## src/rtl/i2s_rx.sv

```systemverilog
// i2s_rx: oversampled I2S slave receiver delivering left/right sample pairs on a valid/ready port
module i2s_rx #(
  parameter int DATA_WIDTH = 24,
  parameter int SLOT_WIDTH = 32
) (
  input  logic                  clk1000,
  input  logic                  cpu_reset0,
  input  logic                  i2s_rx0_clk,
  input  logic                  i2s_rx0_sync,
  input  logic                  i2s_rx0_rx,
  output logic [DATA_WIDTH-1:0] sample_left,
  output logic [DATA_WIDTH-1:0] sample_right,
  output logic                  sample_valid,
  input  logic                  sample_ready,
  output logic                  overrun,
  output logic                  frame_err
);
  localparam int CW = $clog2(SLOT_WIDTH + 2);
  localparam logic [CW-1:0] CNT_MAX = CW'(SLOT_WIDTH + 1);
  localparam logic [CW-1:0] CNT_LAST = CW'(SLOT_WIDTH - 1);
  localparam logic [CW-1:0] CNT_DW = CW'(DATA_WIDTH);
  if (DATA_WIDTH > SLOT_WIDTH) begin : g_bad_width
    $error("DATA_WIDTH must not exceed SLOT_WIDTH");
  end
  typedef enum logic [1:0] {IDLE, LEFT, RIGHT} state_t;
  state_t state, state_nxt;
  logic [1:0] rst_q;
  logic rst_n;
  logic [2:0] pin_s1, pin_s2;
  logic bclk_d, tick, ws_t, sd_t, ws_prev, ws_chg, len_ok;
  logic ld_left, pub, ferr;
  logic [CW-1:0] bit_cnt;
  logic [DATA_WIDTH-1:0] shreg, left_hold;
  always_ff @(posedge clk1000 or negedge cpu_reset0)
    if (!cpu_reset0) rst_q <= '0;
    else rst_q <= {rst_q[0], 1'b1};
  assign rst_n = rst_q[1];
  // Pins go through two flops, then a registered rising-edge detect on bclk
  always_ff @(posedge clk1000 or negedge rst_n)
    if (!rst_n) begin
      pin_s1 <= '0;
      pin_s2 <= '0;
      bclk_d <= 1'b0;
      tick <= 1'b0;
      ws_t <= 1'b0;
      sd_t <= 1'b0;
    end else begin
      pin_s1 <= {i2s_rx0_clk, i2s_rx0_sync, i2s_rx0_rx};
      pin_s2 <= pin_s1;
      bclk_d <= pin_s2[2];
      tick <= pin_s2[2] & ~bclk_d;
      ws_t <= pin_s2[1];
      sd_t <= pin_s2[0];
    end
  assign ws_chg = tick && (ws_t != ws_prev);
  assign len_ok = bit_cnt == CNT_LAST;
  // The ws_chg tick carries the previous slot's LSB, so it never shifts in
  always_ff @(posedge clk1000 or negedge rst_n)
    if (!rst_n) begin
      ws_prev <= 1'b0;
      bit_cnt <= '0;
      shreg <= '0;
      left_hold <= '0;
    end else if (tick) begin
      ws_prev <= ws_t;
      bit_cnt <= ws_chg ? '0 : (bit_cnt == CNT_MAX ? bit_cnt : bit_cnt + 1'b1);
      if (!ws_chg && bit_cnt < CNT_DW) shreg <= {shreg[DATA_WIDTH-2:0], sd_t};
      if (ld_left) left_hold <= shreg;
    end
  always_ff @(posedge clk1000 or negedge rst_n)
    if (!rst_n) state <= IDLE;
    else state <= state_nxt;
  always_comb begin
    state_nxt = state;
    ld_left = 1'b0;
    pub = 1'b0;
    ferr = 1'b0;
    if (ws_chg)
      case (state)
        IDLE: state_nxt = ws_t ? IDLE : LEFT;
        LEFT: begin
          ld_left = len_ok;
          ferr = !len_ok;
          state_nxt = len_ok ? RIGHT : IDLE;
        end
        RIGHT: begin
          pub = len_ok;
          ferr = !len_ok;
          state_nxt = LEFT;
        end
        default: state_nxt = IDLE;
      endcase
  end
  // A completed pair only replaces the presented one if that is free or leaving this cycle
  always_ff @(posedge clk1000 or negedge rst_n)
    if (!rst_n) begin
      sample_left <= '0;
      sample_right <= '0;
      sample_valid <= 1'b0;
      overrun <= 1'b0;
      frame_err <= 1'b0;
    end else begin
      overrun <= pub && sample_valid && !sample_ready;
      frame_err <= ferr;
      if (pub && (!sample_valid || sample_ready)) begin
        sample_left <= left_hold;
        sample_right <= shreg;
        sample_valid <= 1'b1;
      end else if (sample_ready) begin
        sample_valid <= 1'b0;
      end
    end
endmodule

```

## config.mk

```make
export PLATFORM = asap7
export DESIGN_NAME = i2s_rx
export DESIGN_NICKNAME = d
export VERILOG_FILES = /design/src/rtl/i2s_rx.sv
export SDC_FILE = /design/constraint.sdc
export NUM_CORES = 1
export LEC_CHECK = 0
export ABC_AREA = 0
export CAP_MARGIN = 0
export CORE_UTILIZATION = 57
export CORNER = TC
export CTS_CLUSTER_SIZE = 16
export DETAILED_ROUTE_END_ITERATION = 16
export DONT_BUFFER_PORTS = 1
export GPL_TIMING_DRIVEN = 0
export HOLD_SLACK_MARGIN = 3.0
export PLACE_DENSITY = 0.78
export SYNTH_ARGS = -nofsm -noshare
export SYNTH_HDL_FRONTEND = slang
export SYNTH_SLANG_ARGS = --single-unit
```

## constraint.sdc

```tcl
# times in ps, capacitances in fF
create_clock -name clk1000 -period 360 [get_ports clk1000]
set_clock_uncertainty 5 [all_clocks]
set_input_delay 54 -clock clk1000 [delete_from_list [all_inputs] [get_ports clk1000]]
set_output_delay 54 -clock clk1000 [all_outputs]
set_load 2 [all_outputs]
```

==> metrics.log, run 1 <==
INFO  metric dieWidth = 13.6 µm
INFO  metric global_route.usage.m3 = 0.194
INFO  metric fin_nets = 627
INFO  metric synth.yosys.warnings = 1
INFO  metric first_iter_violations = 107
INFO  metric cts_setup_buffers = 0
INFO  metric n_antenna_cell = 0
INFO  metric clk_path_buf_depth = 2
INFO  metric design.die.area = 185 µm²
INFO  metric dp_hpwl = 952 µm
INFO  metric slew_headroom = 0.665
INFO  metric post_route_cells_drive_above_1_share = 0.304
INFO  metric synthTopCellsByCount = 120 x DFFASRHQNx1_ASAP7_75t_R, 99 x AOI21x1_ASAP7_75t_R, 72 x OA21x2_ASAP7_75t_R
INFO  metric required_time_of_the_critical_path = 418 ps
INFO  metric synth_flop_cell = DFFASRHQNx1_ASAP7_75t_R
INFO  metric via_per_instance_ratio = 6.63
INFO  metric register_bit_count_reported_by_yosys = 120
INFO  metric area.growth.synth_to_final = 20.5%
INFO  metric power.density_cell_area = 11000 nW/µm²
INFO  metric crit_path_end_kind = flip-flop
INFO  metric synth_area_leader_cell = DFFASRHQNx1_ASAP7_75t_R
INFO  metric m2_global_route_usage = 0.212
INFO  metric final_min_period_over_clock_period = 0.868
INFO  metric tritoncts = done
INFO  metric grtUsageTotal = 0.0973
INFO  metric drv_cap = 0
INFO  metric fmax = 3200 MHz
INFO  metric initial_core_util = 0.585
INFO  metric io_buffer_count = 0
INFO  metric vdd.ir_drop.worst = 4.18 mV
INFO  metric fp.dieH = 13.6 µm
INFO  metric io_pins = 57
INFO  metric post-route-util = 0.705
INFO  metric place_congestion = 0.540
INFO  metric critical_path_class = flip-flop to flip-flop
INFO  metric drt.antenna.violating_nets = 0
INFO  metric postRouteWirelength = 1.36 mm
INFO  metric fp.coreArea = 131 µm²
INFO  metric unrepaired_setup_endpoints_after_global_routing = false
INFO  metric clk_latency_worst_skew_pair = 86 ps
INFO  metric drv_slew = 0
INFO  metric syn-instance-count = 460
INFO  metric placement_rows = 42
INFO  metric globalRoute.busiestLayer = M2
INFO  metric timing.reg2reg.setup_slack = 48 ps
INFO  metric leakage_power = 0.0731 µW
INFO  metric run_status = finished clean
INFO  metric first_global_vias = 4403
INFO  metric report.final.setup_viol = 0
INFO  metric drt_drc_violations_left = 0
INFO  metric cp-start-kind = flip-flop
INFO  metric worst_pin_slew = 107 ps
INFO  metric asyncSetResetFlopFracSynth = 1.00
INFO  metric num_vias = 4762
INFO  metric clk_pin_slew = 14 ps
INFO  metric min-delay-path-class = input pin to flip-flop
INFO  metric average_instance_area_after_synthesis = 0.167 µm²
INFO  metric cts-root-buf = BUFx4_ASAP7_75t_R
INFO  metric synth.top_cells.by_area = DFFASRHQNx1_ASAP7_75t_R 59%, AOI21x1_ASAP7_75t_R 15%, OA21x2_ASAP7_75t_R 9.6%
INFO  metric maximum_number_of_pins_on_one_net_before_global_route_repair = 49
INFO  metric setup_total_negative_slack = 0 ps
INFO  metric fraction_of_post_synthesis_cell_area_in_the_top_cell_type_by_area = 0.593
INFO  metric grt.overflow.total = 0
INFO  metric globalRoutem4Util = 0.0402
INFO  metric crit_arrival = 370 ps
INFO  metric hold_viol_final = 0
INFO  metric synth_seq_area_share = 0.593
INFO  metric tritoncts.num_buffers = 17
INFO  metric synthesis.area = 76.7 µm²
INFO  metric fillCellCount = 622
INFO  metric cts_sinks = 120
INFO  metric synth.distinct_cells = 28
INFO  metric wl_per_cell = 1.90 µm
INFO  metric detailedRoute.firstPassIterationCount = 3
INFO  metric timing.final.crit_period = 312 ps
INFO  metric worstPathMaxFanout = 10
INFO  metric first_pass_grt_wire_length = 2.21 mm
INFO  metric leading_cell_type_by_number_of_instances_after_synthesis = DFFASRHQNx1_ASAP7_75t_R
INFO  metric ctsHtreeMaxLevel = 4
metal layers:
layer | wire length [µm] | share of wire | up-vias
M7 | 0 | 0 | -
M6 | 0 | 0 | 0
M5 | 44 | 0.032 | 0
M4 | 144 | 0.11 | 48
M3 | 700 | 0.51 | 295
M2 | 473 | 0.35 | 2711
M1 | - | - | 1708
where the power goes:
| part | internal, µW | switching [µW] | leakage [µW] |
|---|---|---|---|
| combinational | 42.3 | 54.8 | 0.0429 |
| sequential | 385 | 75.2 | 0.0220 |
| clock | 306 | 156 | 0.00815 |
logic make-up after synthesis:
kind of cell    share of synthesized area
simple gates                       0.0700
other cells                      0.000570
compound gates                      0.261
xor+xnor                          0.00418
buf+inv                            0.0715
flops                               0.593
flip-flops by register name (all words and copies together), names as in the netlist:
name and flops:
sample_valid 1, ws_t 1, sample_left 24, state 2
sample_right 24, ws_prev 1, sd_t 1, bclk_d 1
tick 1, frame_err 1, overrun 1, left_hold 24
shreg 24, bit_cnt 6, rst_q 2, pin_s2 3
pin_s1 3
cell usage in the layout (no fill, tap or decap), types with 2 or more instances in the layout:
master and instances:
DFFASRHQNx1_ASAP7_75t_R 120, OR4x1_ASAP7_75t_R 3, BUFx3_ASAP7_75t_R 10, BUFx2_ASAP7_75t_R 37, INVx3_ASAP7_75t_R 3, TIEHIx1_ASAP7_75t_R 121
OR5x1_ASAP7_75t_R 2, OA21x2_ASAP7_75t_R 72, AND3x1_ASAP7_75t_R 6, OR2x2_ASAP7_75t_R 4, INVx1_ASAP7_75t_R 66, AO21x1_ASAP7_75t_R 4
BUFx4f_ASAP7_75t_R 2, AND2x2_ASAP7_75t_R 27, BUFx24_ASAP7_75t_R 2, AOI21x1_ASAP7_75t_R 99, BUFx6f_ASAP7_75t_R 2, NOR2x1_ASAP7_75t_R 3
OR3x1_ASAP7_75t_R 7, NAND2x1_ASAP7_75t_R 4, OAI21x1_ASAP7_75t_R 3, BUFx8_ASAP7_75t_R 5, BUFx10_ASAP7_75t_R 21
through the flow:
step	cells	hold WS [ps]	total power (µW)	area, µm²	setup WS, ps
6_report	718	7.44	1020	92.4	47.6
5_1_grt	718	3.10	1050	92.4	37.8
4_1_cts	718	6.34	1020	92.4	45.2
3_5_place_dp	666	27.9	560	85.3	46.1
3_3_place_gp	664	27.9	554	84.4	49.8
2_1_floorplan	580	27.8	536	81.9	71.5
worst paths after layout:
| path | depth (start not counted) | end | from |
|---|---|---|---|
| setup / recovery | 6 | sample_left[9] | ws_t |
| hold / removal | 4 | overrun | sample_ready |
| setup reg to reg | 6 | sample_left[9] | ws_t |
| hold reg to reg | 1 | pin_s2[1] | pin_s1[1] |
| max in group asynchronous | 3 | bit_cnt[0] | rst_q[1] |
| min in group asynchronous | 5 | rst_q[1] | cpu_reset0 |
repair_timing:
item / CTS / global route
hold endpoints to repair: 7 / 0
hold buffers: 20 / 0
resized for setup: 0 / 0
critical path, cell delays in order (launching register included):
cell and delay [ps]:
DFFASRHQNx1_ASAP7_75t_R 69, XNOR2x2_ASAP7_75t_R 55, OR3x1_ASAP7_75t_R 40, BUFx2_ASAP7_75t_R 35
BUFx2_ASAP7_75t_R 40, OA21x2_ASAP7_75t_R 32, AOI21x1_ASAP7_75t_R 13
cell type report:
cell class | count | area (µm²) | share of cell area
sequential | 120 | 45.5 | 0.492
multi-input combinational | 242 | 25.7 | 0.278
clock buffer | 29 | 5.41 | 0.0586
tie | 121 | 5.29 | 0.0573
inverter | 68 | 3.02 | 0.0327
buffer | 29 | 2.49 | 0.0270
tap | 84 | 2.45 | 0.0265
timing repair buffer | 22 | 2.33 | 0.0253
clock inverter | 3 | 0.233 | 0.00253
Note: power is estimated with default switching activity, not from simulation.
==> run 2, diff against run 1 <==
--- a/config.mk
+++ b/config.mk
@@ -7,8 +7,10 @@
 export LEC_CHECK = 0
 export ABC_AREA = 0
 export CAP_MARGIN = 0
-export CORE_UTILIZATION = 57
+export CORE_MARGIN = 1
+export CORE_UTILIZATION = 60
 export CORNER = TC
+export CTS_BUF_LIST = BUFx4_ASAP7_75t_R
 export CTS_CLUSTER_SIZE = 16
 export DETAILED_ROUTE_END_ITERATION = 16
 export DONT_BUFFER_PORTS = 1
==> constraint.sdc (replaced) <==
# times in ps, capacitances in fF
create_clock -name clk1000 -period 290 [get_ports clk1000]
set_clock_uncertainty 5 [all_clocks]
set_input_delay 43.5 -clock clk1000 [delete_from_list [all_inputs] [get_ports clk1000]]
set_output_delay 43.5 -clock clk1000 [all_outputs]
set_load 2 [all_outputs]
==> metrics.log, run 2 (same netlist as run 1, synthesis figures left out) <==
INFO  metric hold_viol_final = 0 (unchanged)
INFO  metric tritoncts = done (unchanged)
INFO  metric reg2reg_to = sample_left[19] (was sample_left[9])
INFO  metric drt_drc_violations_left = 0 (unchanged)
INFO  metric dr.max_layer_used = M5 (unchanged)
INFO  metric timing.reg2reg.setup_slack = -9 ps (was 48 ps)
INFO  metric final.setup.worst_slack = -9.46 ps (was 47.6 ps)
INFO  metric tritoncts.num_buffers = 17 (unchanged)
INFO  metric layout_commonest_cell = TIEHIx1_ASAP7_75t_R (unchanged)
INFO  metric post_route_cells_drive_above_1_share = 0.318 (was 0.304)
INFO  metric detailedRoute.firstPassIterationCount = 4 (was 3)
INFO  metric worstPathMaxFanout = 10 (unchanged)
INFO  metric n_antenna_cell = 0 (unchanged)
INFO  metric worst_pin_slew = 117 ps (was 107 ps)
INFO  metric run_status = finished, violations left (was finished clean)
INFO  metric area.growth.synth_to_final = 19.2% (was 20.5%)
INFO  metric clk_path_buf_depth = 2 (unchanged)
INFO  metric rr_worst_depth = 6 (unchanged)
INFO  metric final_min_period_over_clock_period = 1.03 (was 0.868)
INFO  metric register_area = 45.5 µm² (unchanged)
INFO  metric first_global_vias = 4413 (was 4403)
INFO  metric first_pass_grt_wire_length = 2.18 mm (was 2.21 mm)
INFO  metric placement_rows = 41 (was 42)
INFO  metric io_buffer_count = 0 (unchanged)
INFO  metric cts-root-buf = BUFx4_ASAP7_75t_R (unchanged)
INFO  metric io_pins = 57 (unchanged)
INFO  metric fp.dieH = 13.3 µm (was 13.6 µm)
INFO  metric multiInputGateArea = 25.7 µm² (unchanged)
INFO  metric timing.final.crit_period = 299 ps (was 312 ps)
INFO  metric drv_slew = 0 (unchanged)
INFO  metric fp.coreArea = 124 µm² (was 131 µm²)
INFO  metric min-delay-path-class = input pin to asynchronous set/reset pin (was input pin to flip-flop)
INFO  metric slew_headroom = 0.634 (was 0.665)
INFO  metric required_time_of_the_critical_path = 339 ps (was 418 ps)
INFO  metric grtUsageTotal = 0.0961 (was 0.0973)
INFO  metric setup.worst_path.start = bit_cnt[3] (was ws_t)
INFO  metric clk_pin_slew = 24 ps (was 14 ps)
INFO  metric num_vias = 4792 (was 4762)
INFO  metric final_cell_area = 91.4 µm² (was 92.4 µm²)
INFO  metric clk_latency_worst_skew_pair = 74 ps (was 86 ps)
INFO  metric wl_per_cell = 1.82 µm (was 1.90 µm)
INFO  metric place_congestion = 0.532 (was 0.540)
INFO  metric placed_area = 85.1 µm² (was 85.3 µm²)
INFO  metric first_iter_violations = 72 (was 107)
INFO  metric leakage_power = 0.0726 µW (was 0.0731 µW)
INFO  metric detail_route.wirelength.m2 = 480 µm (was 473 µm)
INFO  metric drt.antenna.violating_nets = 0 (unchanged)
INFO  metric report.final.setup_viol = 49 (was 0)
INFO  metric dieWidth = 13.3 µm (was 13.6 µm)
INFO  metric worst_setup_ep = sample_left[19] (was sample_left[9])
INFO  metric maximum_number_of_pins_on_one_net_before_global_route_repair = 49 (unchanged)
INFO  metric m3_length = 685 µm (was 700 µm)
INFO  metric fmax = 3340 MHz (was 3200 MHz)
INFO  metric fin_nets = 640 (was 627)
INFO  metric failing_checks = setup timing
INFO  metric fillCellCount = 619 (was 622)
INFO  metric critical_path_class = flip-flop to flip-flop (unchanged)
INFO  metric power.density_cell_area = 11200 nW/µm² (was 11000 nW/µm²)
INFO  metric cp-start-kind = flip-flop (unchanged)
INFO  metric layout_common_cells = 121 x TIEHIx1_ASAP7_75t_R, 120 x DFFASRHQNx1_ASAP7_75t_R, 99 x AOI21x1_ASAP7_75t_R (unchanged)
INFO  metric via_per_instance_ratio = 6.57 (was 6.63)
INFO  metric vdd.ir_drop.worst = 7.47 mV (was 4.18 mV)
INFO  metric crit_arrival = 349 ps (was 370 ps)
INFO  metric ctsHtreeMaxLevel = 4 (unchanged)
INFO  metric dp_hpwl = 934 µm (was 952 µm)
INFO  metric r2r_start = bit_cnt[3] (was ws_t)
INFO  metric postRouteWirelength = 1.33 mm (was 1.36 mm)
INFO  metric design_power_total = 1030 µW (was 1020 µW)
INFO  metric cts_sinks = 120 (unchanged)
INFO  metric design.die.area = 177 µm² (was 185 µm²)
INFO  metric grt.overflow.total = 0 (unchanged)
INFO  metric drv_cap = 0 (unchanged)
INFO  metric unrepaired_setup_endpoints_after_global_routing = true (was false)
INFO  metric initial_core_util = 0.617 (was 0.585)
INFO  metric wl_m4 = 123 µm (was 144 µm)
INFO  metric crit_path_end_kind = flip-flop (unchanged)
run 2: worst min path at each step:
stage | startpoint | to | slack [ps] | depth (start not counted)
floorplan | cpu_reset0 | rst_q[0] | 17 | 0
global placement | cpu_reset0 | rst_q[1] | 17 | 0
detailed placement | cpu_reset0 | rst_q[1] | 17 | 0
CTS | cpu_reset0 | rst_q[0] | 10 | 5
global route | cpu_reset0 | rst_q[0] | 8 | 5
finish | cpu_reset0 | rst_q[0] | 12 | 5
run 2: timing repair:
item                                    in CTS  in global routing
hold buffers                                21                  0
gates cloned                                 0                  2
hold endpoints to repair                     7                  0
pin swaps                                    2                  4
endpoints found under the setup margin      70                 91
setup buffers                                6                  4
gates resized for setup                      7                 13
run 2: final cells by class:
| cell class | count | share of cell area |
|---|---|---|
| buffer | 29 | 0.0337 |
| clock buffer | 17 | 0.0190 |
| clock inverter | 15 | 0.0142 |
| inverter | 68 | 0.0330 |
| multi-input combinational | 242 | 0.281 |
| sequential | 120 | 0.498 |
| tap | 82 | 0.0262 |
| tie | 121 | 0.0579 |
| timing repair buffer | 35 | 0.0378 |
run 2: critical path, stage by stage (launching register included):
cell	delay (ps)
DFFASRHQNx1_ASAP7_75t_R	62
BUFx6f_ASAP7_75t_R	23
OR5x1_ASAP7_75t_R	52
OR4x2_ASAP7_75t_R	61
BUFx3_ASAP7_75t_R	33
OA21x2_ASAP7_75t_R	28
AOI21x1_ASAP7_75t_R	12
run 2: through the flow:
step | std cells | TNS [ps] | hold slack [ps] | setup slack, ps | util
final | 729 | -322 | 12.3 | -9.46 | 0.735
after floorplan | 580 | 0 | 17.3 | 1.51 | -
after detailed placement | 664 | -895 | 17.4 | -25.0 | 0.684
after global routing | 729 | -522 | 7.79 | -13.6 | 0.735
after CTS | 723 | -258 | 9.52 | -9.02 | 0.727
after global placement | 662 | -741 | 17.4 | -19.8 | 0.678
run 2: where the power goes:
| part | switching (µW) | internal (µW) |
|---|---|---|
| combinational | 70.3 | 59.5 |
| clock | 202 | 129 |
| sequential | 91.4 | 474 |
run 2: per-layer routing:
metal  GRT usage  vias to the layer above
M6             0                        0
M3         0.193                      261
M7             0                        -
M2         0.222                     2755
M5        0.0297                        0
M1             -                     1734
M4        0.0318                       42
==> run 3, diff against run 2 <==
--- a/config.mk
+++ b/config.mk
@@ -5,7 +5,7 @@
 export SDC_FILE = /design/constraint.sdc
 export NUM_CORES = 1
 export LEC_CHECK = 0
-export ABC_AREA = 0
+export ABC_AREA = 1
 export CAP_MARGIN = 0
 export CORE_MARGIN = 1
 export CORE_UTILIZATION = 60
==> metrics.log, run 3 <==
INFO  metric slew_headroom = 0.657 (was 0.634)
INFO  metric seq_power_share = 0.455 (was 0.551)
INFO  metric dp_hpwl = 1.03 mm (was 934 µm)
INFO  metric synthTopCellsByCount = 120 x DFFASRHQNx1_ASAP7_75t_R, 120 x INVx1_ASAP7_75t_R, 112 x NAND2x1_ASAP7_75t_R (was 120 x DFFASRHQNx1_ASAP7_75t_R, 99 x AOI21x1_ASAP7_75t_R, 72 x OA21x2_ASAP7_75t_R)
INFO  metric power_frac_comb = 0.151 (was 0.127)
INFO  metric report.final.setup_viol = 0 (was 49)
INFO  metric synth_area_leader_cell = DFFASRHQNx1_ASAP7_75t_R (unchanged)
INFO  metric crit_arrival = 334 ps (was 349 ps)
INFO  metric drv_cap = 0 (unchanged)
INFO  metric register_bit_count_reported_by_yosys = 120 (unchanged)
INFO  metric synth.distinct_cells = 27 (was 28)
INFO  metric critical_path_class = flip-flop to flip-flop (unchanged)
INFO  metric fp.dieH = 14.3 µm (was 13.3 µm)
INFO  metric post-route-util = 0.700 (was 0.735)
INFO  metric synth.yosys.warnings = 1 (unchanged)
INFO  metric fmax = 3510 MHz (was 3340 MHz)
INFO  metric dieWidth = 14.3 µm (was 13.3 µm)
INFO  metric rr_worst_depth = 9 (was 6)
INFO  metric tritoncts.num_buffers = 17 (unchanged)
INFO  metric required_time_of_the_critical_path = 339 ps (about the same)
INFO  metric r2r_start = bit_cnt[0] (was bit_cnt[3])
INFO  metric p_clk_frac = 0.394 (was 0.323)
INFO  metric worstPathMaxFanout = 10 (unchanged)
INFO  metric fin_nets = 745 (was 640)
INFO  metric design_power_total = 775 µW (was 1030 µW)
INFO  metric average_instance_area_after_synthesis = 0.158 µm² (was 0.167 µm²)
INFO  metric grtUsageTotal = 0.0877 (was 0.0961)
INFO  metric crit_path_end_kind = flip-flop (unchanged)
INFO  metric place_congestion = 0.549 (was 0.532)
INFO  metric timing.final.crit_period = 285 ps (was 299 ps)
INFO  metric drt.antenna.violating_nets = 0 (unchanged)
INFO  metric cp-start-kind = flip-flop (unchanged)
INFO  metric detailedRoute.firstPassIterationCount = 4 (unchanged)
INFO  metric clk_pin_slew = 20 ps (was 24 ps)
INFO  metric drt_drc_violations_left = 0 (unchanged)
INFO  metric hold_viol_final = 0 (unchanged)
INFO  metric synth.top_cells.by_area = DFFASRHQNx1_ASAP7_75t_R 50%, OAI21x1_ASAP7_75t_R 13%, NAND2x1_ASAP7_75t_R 11% (was DFFASRHQNx1_ASAP7_75t_R 59%, AOI21x1_ASAP7_75t_R 15%, OA21x2_ASAP7_75t_R 9.6%)
INFO  metric leakage_power = 0.0707 µW (was 0.0726 µW)
INFO  metric reg2reg_to = sample_left[10] (was sample_left[19])
INFO  metric run_status = finished clean (was finished, violations left)
INFO  metric layout_commonest_cell = TIEHIx1_ASAP7_75t_R (unchanged)
INFO  metric internal_power = 496 µW (was 662 µW)
INFO  metric fp.coreArea = 148 µm² (was 124 µm²)
INFO  metric worst_pin_slew = 110 ps (was 117 ps)
INFO  metric num_vias = 5049 (was 4792)
INFO  metric first_global_vias = 4856 (was 4413)
INFO  metric synth_seq_area_share = 0.505 (was 0.593)
INFO  metric min-delay-path-class = input pin to asynchronous set/reset pin (unchanged)
INFO  metric n_antenna_cell = 0 (unchanged)
INFO  metric power.net_switching = 279 µW (was 364 µW)
INFO  metric clk_path_buf_depth = 2 (unchanged)
INFO  metric grt.overflow.total = 0 (unchanged)
INFO  metric via_per_instance_ratio = 6.00 (was 6.57)
INFO  metric area.growth.synth_to_final = 15.1% (was 19.2%)
INFO  metric clk_latency_worst_skew_pair = 73 ps (was 74 ps)
INFO  metric tritoncts = done (unchanged)
INFO  metric asyncSetResetFlopFracSynth = 1.00 (unchanged)
INFO  metric layout_common_cells = 121 x TIEHIx1_ASAP7_75t_R, 120 x DFFASRHQNx1_ASAP7_75t_R, 119 x INVx1_ASAP7_75t_R (was 121 x TIEHIx1_ASAP7_75t_R, 120 x DFFASRHQNx1_ASAP7_75t_R, 99 x AOI21x1_ASAP7_75t_R)
INFO  metric post_route_cells_drive_above_1_share = 0.173 (was 0.318)
INFO  metric fraction_of_post_synthesis_cell_area_in_the_top_cell_type_by_area = 0.505 (was 0.593)
INFO  metric synth_flop_cell = DFFASRHQNx1_ASAP7_75t_R (unchanged)
INFO  metric cts-root-buf = BUFx4_ASAP7_75t_R (unchanged)
INFO  metric vdd.ir_drop.worst = 2.54 mV (was 7.47 mV)
INFO  metric first_pass_grt_wire_length = 2.31 mm (was 2.18 mm)
INFO  metric design.die.area = 203 µm² (was 177 µm²)
INFO  metric switching_share = 0.360 (was 0.355)
INFO  metric power.density_cell_area = 7470 nW/µm² (was 11200 nW/µm²)
INFO  metric first_iter_violations = 111 (was 72)
INFO  metric io_buffer_count = 0 (unchanged)
INFO  metric ctsHtreeMaxLevel = 4 (unchanged)
INFO  metric synthesis.area = 90.1 µm² (was 76.7 µm²)
INFO  metric syn-instance-count = 572 (was 460)
INFO  metric final_min_period_over_clock_period = 0.984 (was 1.03)
INFO  metric drv_slew = 0 (unchanged)
INFO  metric io_pins = 57 (unchanged)
INFO  metric maximum_number_of_pins_on_one_net_before_global_route_repair = 47 (was 49)
INFO  metric initial_core_util = 0.608 (was 0.617)
INFO  metric cts_sinks = 120 (unchanged)
INFO  metric timing.reg2reg.setup_slack = 5 ps (was -9 ps)
INFO  metric placement_rows = 45 (was 41)
INFO  metric wl_per_cell = 1.60 µm (was 1.82 µm)
INFO  metric postRouteWirelength = 1.34 mm (was 1.33 mm)
run 3: changes by cell type in the layout (fill, tap and decap cells not counted), sizes merged, moves of 6 or more:
| cell | before | now |
|---|---|---|
| NAND3 | 0 | 50 |
| OAI21 | 3 | 103 |
| AOI21 | 99 | 2 |
| OA21 | 72 | 4 |
| OR3 | 7 | 1 |
| INV | 83 | 135 |
| NOR2 | 4 | 12 |
| NAND2 | 4 | 114 |
| AND2 | 27 | 5 |
run 3: final cells by class:
class                   count  area [µm²]
plain buffers              30        3.28
clock buffers              19        1.94
clock inverters            13       0.816
fillers                   725        44.5
inverters                 122        5.39
multi-input cells         299        36.1
flip-flops and latches    120        45.5
well taps                  90        2.62
tie cells                 121        5.29
repair buffers             28        2.78
run 3: power groups by stage:
| stage | sequential (µW) | combinational (µW) | clock, µW |
|---|---|---|---|
| final | 353 | 117 | 305 |
| after detailed placement | 364 | 100 | 0 |
| after global routing | 354 | 125 | 325 |
| after floorplan | 360 | 89.6 | 0 |
| after global placement | 363 | 95.2 | 0 |
| after CTS | 353 | 109 | 309 |
run 3: stage by stage:
step | setup TNS [ps] | instance area (µm²) | setup slack [ps] | hold slack (ps) | instances
after floorplan | 0 | 95.4 | 18.5 | 17.3 | 692
after global placement | -75.0 | 98.0 | -3.67 | 17.4 | 782
after detailed placement | -342 | 98.8 | -12.2 | 17.4 | 784
after CTS | 0 | 103 | 2.97 | 10.8 | 836
after global routing | -12.0 | 104 | -3.11 | 9.98 | 842
final | 0 | 104 | 4.76 | 13.7 | 842
run 3: logic make-up (layout without fill, tap and decap cells):
family                 count (synthesis)  count (layout)  synth area share
AO/OA/AOI/OAI                        112             112             0.143
XOR/XNOR                               2               2           0.00356
buffers and inverters                152             212            0.0948
other                                  1             121          0.000485
AND/OR/NAND/NOR                      185             185             0.253
flip-flops                           120             120             0.505
run 3: layer usage:
layer / part of all wire / global-route usage / routed length [µm] / vias to the layer above
M1: - / - / - / 1934
M2: 0.36 / 0.187 / 483 / 2863
M3: 0.53 / 0.183 / 716 / 204
M4: 0.080 / 0.0329 / 108 / 48
M5: 0.026 / 0.0265 / 35 / 0
M6: 0 / 0 / 0 / 0
M7: 0 / 0 / 0 / -
run 3: what timing repair did:
action,in CTS,in global routing
hold endpoints to repair,5,0
setup endpoints to repair,63,65
gates resized for setup,5,2
hold buffers,17,0
setup buffers,3,6
run 3: critical path: stages, from the launching register on:
cell	delay [ps]
DFFASRHQNx1_ASAP7_75t_R	80
NOR2x2_ASAP7_75t_R	22
NAND2x2_ASAP7_75t_R	19
NOR2x2_ASAP7_75t_R	21
INVx2_ASAP7_75t_R	15
NOR2x2_ASAP7_75t_R	18
BUFx12f_ASAP7_75t_R	25
BUFx12f_ASAP7_75t_R	27
NAND3x2_ASAP7_75t_R	12
NAND2x1_ASAP7_75t_R	12
run 3: how the worst max path moves through the flow:
stage / from / to / slack [ps]
2_1_floorplan: ws_t / left_hold[0] / 18
3_3_place_gp: ws_t / left_hold[0] / -4
3_5_place_dp: bit_cnt[1] / sample_right[9] / -12
4_1_cts: bit_cnt[2] / sample_right[7] / 3
5_1_grt: bit_cnt[0] / sample_left[10] / -3
6_report: bit_cnt[0] / sample_left[10] / 5
